File: src/rtl/bcd_updown_counter_n.sv
// Multi-digit cascaded BCD up/down counter with validated parallel load and terminal count.
// Optional define BCD_SATURATE_EN: hold at all-9s / all-0s instead of wrapping.
module bcd_updown_counter_n #(
  parameter int DIGITS = 2
) (
  input  logic                  clk,
  input  logic                  rst_n,
  input  logic                  en,
  input  logic                  up_down,
  input  logic                  load,
  input  logic [4*DIGITS-1:0]   load_val,
  output logic [4*DIGITS-1:0]   bcd_out,
  output logic                  tc,
  output logic                  wrap,
  output logic                  load_err
);

  logic [4*DIGITS-1:0] cnt_q, cnt_d;
  logic                wrap_q, wrap_d;
  logic                load_err_q, load_err_d;

  logic [DIGITS-1:0]   dig_bnd;
  logic [DIGITS-1:0]   low_bnd;
  logic                all_bnd;
  logic                bnd_acc;

  // A digit may only step when every digit below it sits at the direction's boundary.
  always_comb begin
    dig_bnd = '0;
    low_bnd = '0;
    bnd_acc = 1'b1;
    for (int k = 0; k < DIGITS; k++) begin
      if (up_down) begin
        dig_bnd[k] = (cnt_q[4*k +: 4] == 4'd9);
      end else begin
        dig_bnd[k] = (cnt_q[4*k +: 4] == 4'd0);
      end
      low_bnd[k] = bnd_acc;
      bnd_acc    = bnd_acc & dig_bnd[k];
    end
    all_bnd = bnd_acc;
  end

  always_comb begin
    cnt_d      = cnt_q;
    wrap_d     = 1'b0;
    load_err_d = 1'b0;
    if (load) begin
      for (int k = 0; k < DIGITS; k++) begin
        if (load_val[4*k +: 4] > 4'd9) begin
          cnt_d[4*k +: 4] = 4'd0;
          load_err_d      = 1'b1;
        end else begin
          cnt_d[4*k +: 4] = load_val[4*k +: 4];
        end
      end
    end else if (en) begin
`ifdef BCD_SATURATE_EN
      if (!all_bnd) begin
`else
      wrap_d = all_bnd;
      begin
`endif
        for (int k = 0; k < DIGITS; k++) begin
          if (low_bnd[k]) begin
            if (up_down) begin
              cnt_d[4*k +: 4] = (cnt_q[4*k +: 4] == 4'd9) ? 4'd0 : cnt_q[4*k +: 4] + 4'd1;
            end else begin
              cnt_d[4*k +: 4] = (cnt_q[4*k +: 4] == 4'd0) ? 4'd9 : cnt_q[4*k +: 4] - 4'd1;
            end
          end
        end
      end
    end
  end

  always_ff @(posedge clk or negedge rst_n) begin
    if (!rst_n) begin
      cnt_q      <= '0;
      wrap_q     <= 1'b0;
      load_err_q <= 1'b0;
    end else begin
      cnt_q      <= cnt_d;
      wrap_q     <= wrap_d;
      load_err_q <= load_err_d;
    end
  end

  assign bcd_out  = cnt_q;
  assign wrap     = wrap_q;
  assign load_err = load_err_q;
  assign tc       = en & all_bnd;

endmodule

File: config.mk
export PLATFORM = asap7
export DESIGN_NAME = bcd_updown_counter_n
export DESIGN_NICKNAME = d
export VERILOG_FILES = /design/src/rtl/bcd_updown_counter_n.sv
export SDC_FILE = /design/constraint.sdc
export NUM_CORES = 1
export LEC_CHECK = 0
export BUFFER_PORTS_ARGS = -buffer_cell BUFx4_ASAP7_75t_R
export CAP_MARGIN = 5
export CORE_MARGIN = 0.75
export CORE_UTILIZATION = 40
export CORNER = WC
export DETAILED_ROUTE_END_ITERATION = 8
export PLACE_DENSITY_LB_ADDON = 0.3
export SYNTH_ARGS = -nofsm -noshare
export SYNTH_HDL_FRONTEND = slang
export SYNTH_SLANG_ARGS = --single-unit
File: constraint.sdc
# times in ps, capacitances in fF
create_clock -name clk -period 1090 [get_ports clk]
set_input_delay 163.5 -clock clk [delete_from_list [all_inputs] [get_ports clk]]
set_output_delay 163.5 -clock clk [all_outputs]
set_load 2 [all_outputs]
==> flow_metrics.env, run 1 <==
export IMPL_outcome="finished, final reports clean"
export IMPL_gp_congestion=0.491
export IMPL_h_tree_depth=1
export IMPL_clockRootBuffer="BUFx2"
export IMPL_grt_overflow_total=0
export IMPL_start_util=0.423
export IMPL_cts_sinks=10
export IMPL_worst_setup_path_start_kind="input port"
export IMPL_routed_wl_um=232
export IMPL_grt_pass1_wl_um=396
export IMPL_setup_tns_final_ps=0
export IMPL_synthDistinctLibCells=30
export IMPL_area_sequential_um2=3.79
export IMPL_clock_path_buffers=2
export IMPL_design_core_area_um2=30.3
export IMPL_n_fill_cell=172
export IMPL_vias=958
export IMPL_period_share=0.563
export IMPL_grt_util_m2=0.132
export IMPL_grt_pass1_vias=975
export IMPL_finalSetupViolations=0
export IMPL_m4_usage=0.0108
export IMPL_die_w_um=7.16
export IMPL_synth_area_um2=12.8
export IMPL_nets=144
export IMPL_r2r_cells=4
export IMPL_io_pins=24
export IMPL_fin_ws_ps=477
export IMPL_design_die_area_um2=51.3
export IMPL_crit_type="input port to output pin"
export IMPL_holdCritPathClass="input port to asynchronous set/reset pin"
export IMPL_grt_busiest_layer="M2"
export IMPL_netlist_instances=105
export IMPL_antenna_left=0
export IMPL_reg2reg_from="bcd_out[4]"
export IMPL_clkSlewWorstSetupHoldPaths_ps=30
export IMPL_m3_usage=0.119
export IMPL_relSlewSlack=0.565
export IMPL_place_inst=166
export IMPL_reg2reg_slack_ps=696
export IMPL_drive_above_1_share=0.408
export IMPL_die_h_um=7.16
export IMPL_vias_per_cell=5.64
export IMPL_ys_ff_latch=10
export IMPL_ir_worst_vdd_mv=1.06
export IMPL_reg2reg_to="bcd_out[5]"
export IMPL_grt_max_degree=15
export IMPL_dp_hpwl_um=195
export IMPL_drv_cap=0
export IMPL_cts_buffers=3
export IMPL_finalHoldViolations=0
export IMPL_syn_avg_cell_area_um2=0.122
export IMPL_min_period_ps=613
export IMPL_hold_ws_ps=104
export IMPL_cts_hold_fix_buffers=0
export IMPL_clock_latency_ps=58
export IMPL_powerDensity_nw_per_um2=1790
export IMPL_cts_resized=0
export IMPL_crit_start="up_down"
export IMPL_fmax_mhz=1630
export IMPL_synth_yosys_seq_area_share=0.295
export IMPL_path_max_fanout=8
export IMPL_multi_input_area_um2=7.25
export IMPL_p_leak_nw=173
export IMPL_stdcell_count=170
export IMPL_drt_iter0_drc=10
export IMPL_cp_arrival_ps=450
export IMPL_wire_per_inst_um=1.36
export IMPL_syn_to_final_growth_pct=25.9
export IMPL_rsz0062_at_grt="false"
export IMPL_post_cts_setup_buffer_count=0
export IMPL_drcViolationCount=0
export IMPL_crit_path_end_kind="output pin"
export IMPL_worstMarginPinSlew_ps=139
export IMPL_ys_warn_count=1
export IMPL_firstDrtPassIters=2
export IMPL_skew_ps=4.98
export IMPL_cts_tree="built"
export IMPL_slew_violations=0
export IMPL_worstPathRequired_ps=927
export IMPL_port_buffers=23
export IMPL_groute_usage_overall=0.0608
export IMPL_place_ws_ps=476
export IMPL_row_count=20
export IMPL_diodes=0
[worst max-delay path, stage by stage]
cell and delay, ps:
BUFx4 42, INVx2 26, AND4x2 59, OAI21x1 42, INVx1 30, AND4x1 48, BUFx4 39
[cells by family (layout without fill, tap and decap cells)]
logic type,count (synthesis),count (layout),synth area share
buffers and inverters,27,43,0.136
other,1,10,0.00341
and+or+nand+nor,32,32,0.238
DFF,10,10,0.295
AOI/OAI and AO/OA,29,29,0.252
xor gates and xnor gates,6,6,0.0750
[registers in the layout, summed over array words and instances (netlist names)]
register and flops:
bcd_out 8, load_err 1, wrap 1
[area by class of cell]
class / count / area share
multi-input combinational: 67 / 0.449
sequential: 10 / 0.235
timing repair buffer: 23 / 0.145
tap: 40 / 0.0722
inverter: 16 / 0.0478
tie: 10 / 0.0271
clock buffer: 4 / 0.0244
[per-stage QoR]
step	total power, W	utilization	area (um2)
floorplan	0.0000194	-	13.2
global placement	0.0000217	0.520	15.8
detailed placement	0.0000218	0.520	15.8
CTS	0.0000292	0.533	16.2
global route	0.0000303	0.533	16.2
finish	0.0000290	0.533	16.2
[per-layer routing]
metal	part of all wire	wire length, um
M7	0	0
M2	0.41	94
M3	0.48	111
M4	0.052	12
M5	0.056	13
M6	0	0
[synth_stat cells]
master / number / area share
INVx1: 12 / 0.041
DFFASRHQNx1: 10 / 0.30
NOR2x1: 8 / 0.055
BUFx2: 7 / 0.040
OA21x2: 7 / 0.056
AO21x1: 6 / 0.041
NAND2x1: 5 / 0.034
OAI21x1: 5 / 0.045
AND4x2: 4 / 0.036
OR3x1: 4 / 0.027
AND3x1: 3 / 0.020
AO32x1: 3 / 0.027
INVx2: 3 / 0.014
XNOR2x2: 3 / 0.038
XOR2x2: 3 / 0.038
AND2x2: 2 / 0.014
AOI21x1: 2 / 0.018
BUFx3: 2 / 0.014
BUFx6f: 2 / 0.023
OA211x2: 2 / 0.018
OAI22x1: 2 / 0.023
OR4x1: 2 / 0.016
AND4x1: 1 / 0.0080
AND5x1: 1 / 0.0091
AO22x1: 1 / 0.010
AOI211x1: 1 / 0.014
INVx3: 1 / 0.0057
OR4x2: 1 / 0.0091
OR5x1: 1 / 0.0091
TIEHIx1: 1 / 0.0034
[report_power, final]
part           leakage (nW)    total, W  switching, W  internal [W]
sequential             21.8  0.00000968    0.00000226    0.00000741
combinational           145   0.0000120    0.00000497    0.00000685
clock                  6.13  0.00000735    0.00000276    0.00000459
[cell usage in the layout, fill, tap and decap left out, types with 2 or more instances in the layout]
cell,n
BUFx4,23
INVx1,12
DFFASRHQNx1,10
TIEHIx1,10
NOR2x1,8
OA21x2,7
AO21x1,6
OAI21x1,5
NAND2x1,5
AND4x2,4
OR3x1,4
INVx2,3
XOR2x2,3
AO32x1,3
XNOR2x2,3
AND3x1,3
BUFx2,3
AND2x2,2
AOI21x1,2
OAI22x1,2
OA211x2,2
OR4x1,2
[how the worst max path moves through the flow]
stage          slack (ps)  to  depth (start not counted)
4_1_cts               476  tc                          7
3_3_place_gp          481  tc                          7
5_1_grt               462  tc                          7
2_1_floorplan         569  tc                          5
3_5_place_dp          476  tc                          7
6_report              477  tc                          7
(Power assumes the default switching activity.)
==> run 2, diff against run 1 <==
==> constraint.sdc (replaced) <==
# times in ps, capacitances in fF
create_clock -name clk -period 534 [get_ports clk]
set_input_delay 80.1 -clock clk [delete_from_list [all_inputs] [get_ports clk]]
set_output_delay 80.1 -clock clk [all_outputs]
set_load 2 [all_outputs]
==> flow_metrics.env, run 2 (synthesis results as in run 1) <==
export IMPL_groute_usage_overall=0.0604
export IMPL_design_core_area_um2=30.3
export IMPL_setup_worst_path_end="tc"
export IMPL_grt_overflow_total=0
export IMPL_cts_tree="built"
export IMPL_design_die_area_um2=51.3
export IMPL_diodes=0
export IMPL_worstMarginPinSlew_ps=142
export IMPL_clock_latency_ps=55
export IMPL_finalHoldViolations=0
export IMPL_rsz0062_at_grt="false"
export IMPL_slew_violations=0
export IMPL_h_tree_depth=1
export IMPL_antenna_left=0
export IMPL_holdCritPathClass="input port to asynchronous set/reset pin"
export IMPL_path_cells="INVx3, AND4x2, OAI21x1, INVx1, AND4x1, BUFx4"
export IMPL_grt_pass1_wl_um=395
export IMPL_drcViolationCount=0
export IMPL_layout_cells_most_common_list="BUFx4 (23), INVx1 (12), DFFASRHQNx1 (10), TIEHIx1 (10), NOR2x1 (8)"
export IMPL_place_inst=166
export IMPL_min_period_ps=511
export IMPL_cts_hold_fix_buffers=0
export IMPL_reg2reg_to="bcd_out[5]"
export IMPL_vias_per_cell=5.99
export IMPL_ir_worst_vdd_mv=1.89
export IMPL_layout_commonest_cell="BUFx4"
export IMPL_finalSetupViolations=0
export IMPL_crit_path_max_incr_delay_ps=133
export IMPL_stdcell_count=169
export IMPL_period_share=0.957
export IMPL_fmax_mhz=1960
export IMPL_largest_reg_flops=8
export IMPL_firstDrtPassIters=2
export IMPL_cts_resized=0
export IMPL_skew_ps=2.86
export IMPL_cp_arrival_ps=431
export IMPL_drt_iter0_drc=13
export IMPL_die_h_um=7.16
export IMPL_row_count=20
export IMPL_crit_start="bcd_out[0]"
export IMPL_outcome="finished, final reports clean"
export IMPL_drive_above_1_share=0.403
export IMPL_reg2reg_from="bcd_out[4]"
export IMPL_relSlewSlack=0.556
export IMPL_powerDensity_nw_per_um2=3370
export IMPL_routed_wl_um=238
export IMPL_port_buffers=23
export IMPL_path_max_fanout=8
export IMPL_place_ws_ps=88.4
export IMPL_crit_path_end_kind="output pin"
export IMPL_io_pins=24
export IMPL_grt_pass1_vias=988
export IMPL_crit_type="flip-flop to output pin"
export IMPL_worstPathRequired_ps=454
export IMPL_gp_congestion=0.481
export IMPL_nets=144
export IMPL_reg2reg_slack_ps=138
export IMPL_dp_hpwl_um=198
export IMPL_grt_max_degree=15
export IMPL_cts_buffers=3
export IMPL_post_cts_setup_buffer_count=0
export IMPL_start_util=0.423
export IMPL_cpMaxStageDelayCell="DFFASRHQNx1"
export IMPL_setup_tns_final_ps=0
export IMPL_die_w_um=7.16
export IMPL_r2r_cells=4
export IMPL_clkSlewWorstSetupHoldPaths_ps=25
export IMPL_clockRootBuffer="BUFx2"
export IMPL_placed_cell_area_um2=15.8
export IMPL_p_leak_nw=170
export IMPL_clock_path_buffers=2
export IMPL_cts_sinks=10
export IMPL_syn_to_final_growth_pct=24.5
export IMPL_fin_ws_ps=22.9
export IMPL_wire_per_inst_um=1.41
export IMPL_vias=1012
export IMPL_drv_cap=0
export IMPL_finalInstanceArea_um2=16.0
export IMPL_worst_setup_path_start_kind="flip-flop"
==> run 2: changes by cell type in the layout (fill, tap and decap cells not counted) <==
cell | previous run | this run
BUFx8 | 1 | 0
==> run 2: stage by stage <==
stage / utilization / power [W] / hold WS, ps
2_1_floorplan: - / 0.0000394 / 51.9
3_3_place_gp: 0.520 / 0.0000442 / 86.7
3_5_place_dp: 0.520 / 0.0000446 / 86.7
4_1_cts: 0.527 / 0.0000540 / 24.6
5_1_grt: 0.527 / 0.0000563 / 21.1
6_report: 0.527 / 0.0000538 / 24.5
==> run 2: worst min path at each step <==
stage,end,slack (ps),cells after the start
2_1_floorplan,bcd_out[0],52,0
3_3_place_gp,bcd_out[3],87,1
3_5_place_dp,bcd_out[3],87,1
4_1_cts,bcd_out[3],25,1
5_1_grt,bcd_out[7],21,1
6_report,bcd_out[3],25,1
==> run 2: metal layers <==
layer	routed length, um	GRT usage	up-vias
M4	19	0.0167	19
M1	-	-	395
M2	92	0.132	530
M5	11	0.0284	0
M7	0	0	-
M3	114	0.119	68
M6	0	0	0
==> run 2: layout make-up <==
class,count,area (um2)
fill,175,14.3
multi-input combinational,67,7.25
sequential,10,3.79
timing repair buffer,23,2.35
tap,40,1.17
inverter,16,0.773
tie,10,0.437
clock buffer,3,0.219
==> run 2: report_power, final <==
group / total (W) / internal (W) / switching, W
clock: 0.00000950 / 0.00000448 / 0.00000502
sequential: 0.0000198 / 0.0000151 / 0.00000469
combinational: 0.0000245 / 0.0000140 / 0.0000103
==> run 2: critical path, delay by kind of cell (launching register included) <==
family / cells / cell delay, ps
buffers and inverters: 3 / 93
and+or+nand+nor: 2 / 105
DFF: 1 / 133
AOI/OAI and AO/OA: 1 / 42
==> run 3, diff against run 2 <==
--- a/config.mk
+++ b/config.mk
@@ -11,6 +11,7 @@
 export CORE_UTILIZATION = 40
 export CORNER = WC
 export DETAILED_ROUTE_END_ITERATION = 8
+export MAX_ROUTING_LAYER = M5
 export PLACE_DENSITY_LB_ADDON = 0.3
 export SYNTH_ARGS = -nofsm -noshare
 export SYNTH_HDL_FRONTEND = slang
==> flow_metrics.env, run 3 (synthesis results as in run 1) <==
export IMPL_crit_path_end_kind="output pin"
export IMPL_clkSlewWorstSetupHoldPaths_ps=27
export IMPL_drive_above_1_share=0.403
export IMPL_grt_pass1_vias=955
export IMPL_post_cts_setup_buffer_count=0
export IMPL_clock_latency_ps=56
export IMPL_diodes=0
export IMPL_groute_usage_overall=0.0772
export IMPL_gp_congestion=0.498
export IMPL_routed_wl_um=234
export IMPL_die_h_um=7.16
export IMPL_syn_to_final_growth_pct=24.5
export IMPL_worst_setup_path_start_kind="flip-flop"
export IMPL_grt_max_degree=15
export IMPL_crit_family="flip-flops"
export IMPL_finalInstanceArea_um2=16.0
export IMPL_reg2reg_to="bcd_out[5]"
export IMPL_die_w_um=7.16
export IMPL_wire_per_inst_um=1.38
export IMPL_grt_overflow_total=0
export IMPL_clockRootBuffer="BUFx2"
export IMPL_largest_reg_flops=8
export IMPL_period_share=0.955
export IMPL_multi_input_area_um2=7.25
export IMPL_p_leak_nw=170
export IMPL_crit_type="flip-flop to output pin"
export IMPL_slew_violations=0
export IMPL_nets=144
export IMPL_rsz0062_at_grt="false"
export IMPL_layout_commonest_cell="BUFx4"
export IMPL_clock_path_buffers=2
export IMPL_dp_hpwl_um=194
export IMPL_n_fill_cell=188
export IMPL_skew_ps=4.09
export IMPL_layout_cells_most_common_list="BUFx4 (23), INVx1 (12), DFFASRHQNx1 (10), TIEHIx1 (10), NOR2x1 (8)"
export IMPL_reg2reg_slack_ps=138
export IMPL_powerDensity_nw_per_um2=3360
export IMPL_cp_arrival_ps=430
export IMPL_path_max_fanout=8
export IMPL_setup_tns_final_ps=0
export IMPL_min_period_ps=510
export IMPL_finalSetupViolations=0
export IMPL_io_pins=24
export IMPL_cts_resized=0
export IMPL_vias=1010
export IMPL_fin_util=0.527
export IMPL_finalHoldViolations=0
export IMPL_holdCritPathClass="input port to asynchronous set/reset pin"
export IMPL_outcome="finished, final reports clean"
export IMPL_cts_buffers=3
export IMPL_cts_sinks=10
export IMPL_path_cells="INVx3, AND4x2, OAI21x1, INVx1, AND4x1, BUFx4"
export IMPL_area_sequential_um2=3.79
export IMPL_ir_worst_vdd_mv=1.84
export IMPL_reg2reg_from="bcd_out[4]"
export IMPL_antenna_left=0
export IMPL_cpMaxStageDelayCell="DFFASRHQNx1"
export IMPL_start_util=0.423
export IMPL_worstPathRequired_ps=454
export IMPL_port_buffers=23
export IMPL_design_die_area_um2=51.3
export IMPL_firstDrtPassIters=4
export IMPL_drcViolationCount=0
export IMPL_fmax_mhz=1960
export IMPL_grt_pass1_wl_um=388
export IMPL_design_core_area_um2=30.3
export IMPL_cp_num_buf_inv=3
export IMPL_drv_cap=0
export IMPL_vias_per_cell=5.98
export IMPL_cts_hold_fix_buffers=0
export IMPL_crit_path_max_incr_delay_ps=131
export IMPL_row_count=20
export IMPL_drt_iter0_drc=20
export IMPL_relSlewSlack=0.555
export IMPL_placed_cell_area_um2=15.8
export IMPL_worstMarginPinSlew_ps=142
export IMPL_h_tree_depth=1
export IMPL_cts_tree="built"
export IMPL_r2r_cells=4
-- run 3: worst register-to-register path, stage delays in order (launching register included) --
cell and delay (ps):
DFFASRHQNx1 147, XOR2x2 74, OA211x2 56, OR4x1 57
OA211x2 57
-- run 3: layer usage --
layer,track usage,up-vias,routed length (um)
M6,-,0,0
M2,0.138,543,96
M4,0.00999,16,13
M3,0.114,56,113
M1,-,395,-
M5,0.0284,0,12
M7,-,-,0
-- run 3: how the worst max path moves through the flow --
stage               slack, ps  to        from  cells after the start
finish                     24  tc  bcd_out[0]                      6
floorplan                 127  tc  bcd_out[0]                      5
detailed placement         88  tc     up_down                      7
global placement           91  tc     up_down                      7
global route                5  tc  bcd_out[0]                      6
CTS                        25  tc  bcd_out[0]                      6
-- run 3: cell type report --
| type | count | area share |
|---|---|---|
| inverters | 16 | 0.0484 |
| repair buffers | 23 | 0.147 |
| multi-input cells | 67 | 0.453 |
| tie cells | 10 | 0.0274 |
| clock buffers | 3 | 0.0137 |
| well taps | 40 | 0.0730 |
| flip-flops and latches | 10 | 0.237 |
-- run 3: where the power goes --
| group | total [W] | internal [W] | switching, W |
|---|---|---|---|
| Clock | 0.00000956 | 0.00000448 | 0.00000508 |
| Combinational | 0.0000244 | 0.0000140 | 0.0000103 |
| Sequential | 0.0000198 | 0.0000151 | 0.00000461 |
-- run 3: stage by stage --
stage / hold slack, ps / cells / power, W / setup WS, ps
floorplan: 51.9 / 114 / 0.0000394 / 127
global placement: 86.7 / 166 / 0.0000442 / 90.6
detailed placement: 86.8 / 166 / 0.0000445 / 87.8
CTS: 24.3 / 169 / 0.0000540 / 24.6
global route: 21.3 / 169 / 0.0000563 / 5.15
finish: 23.4 / 169 / 0.0000538 / 24.3
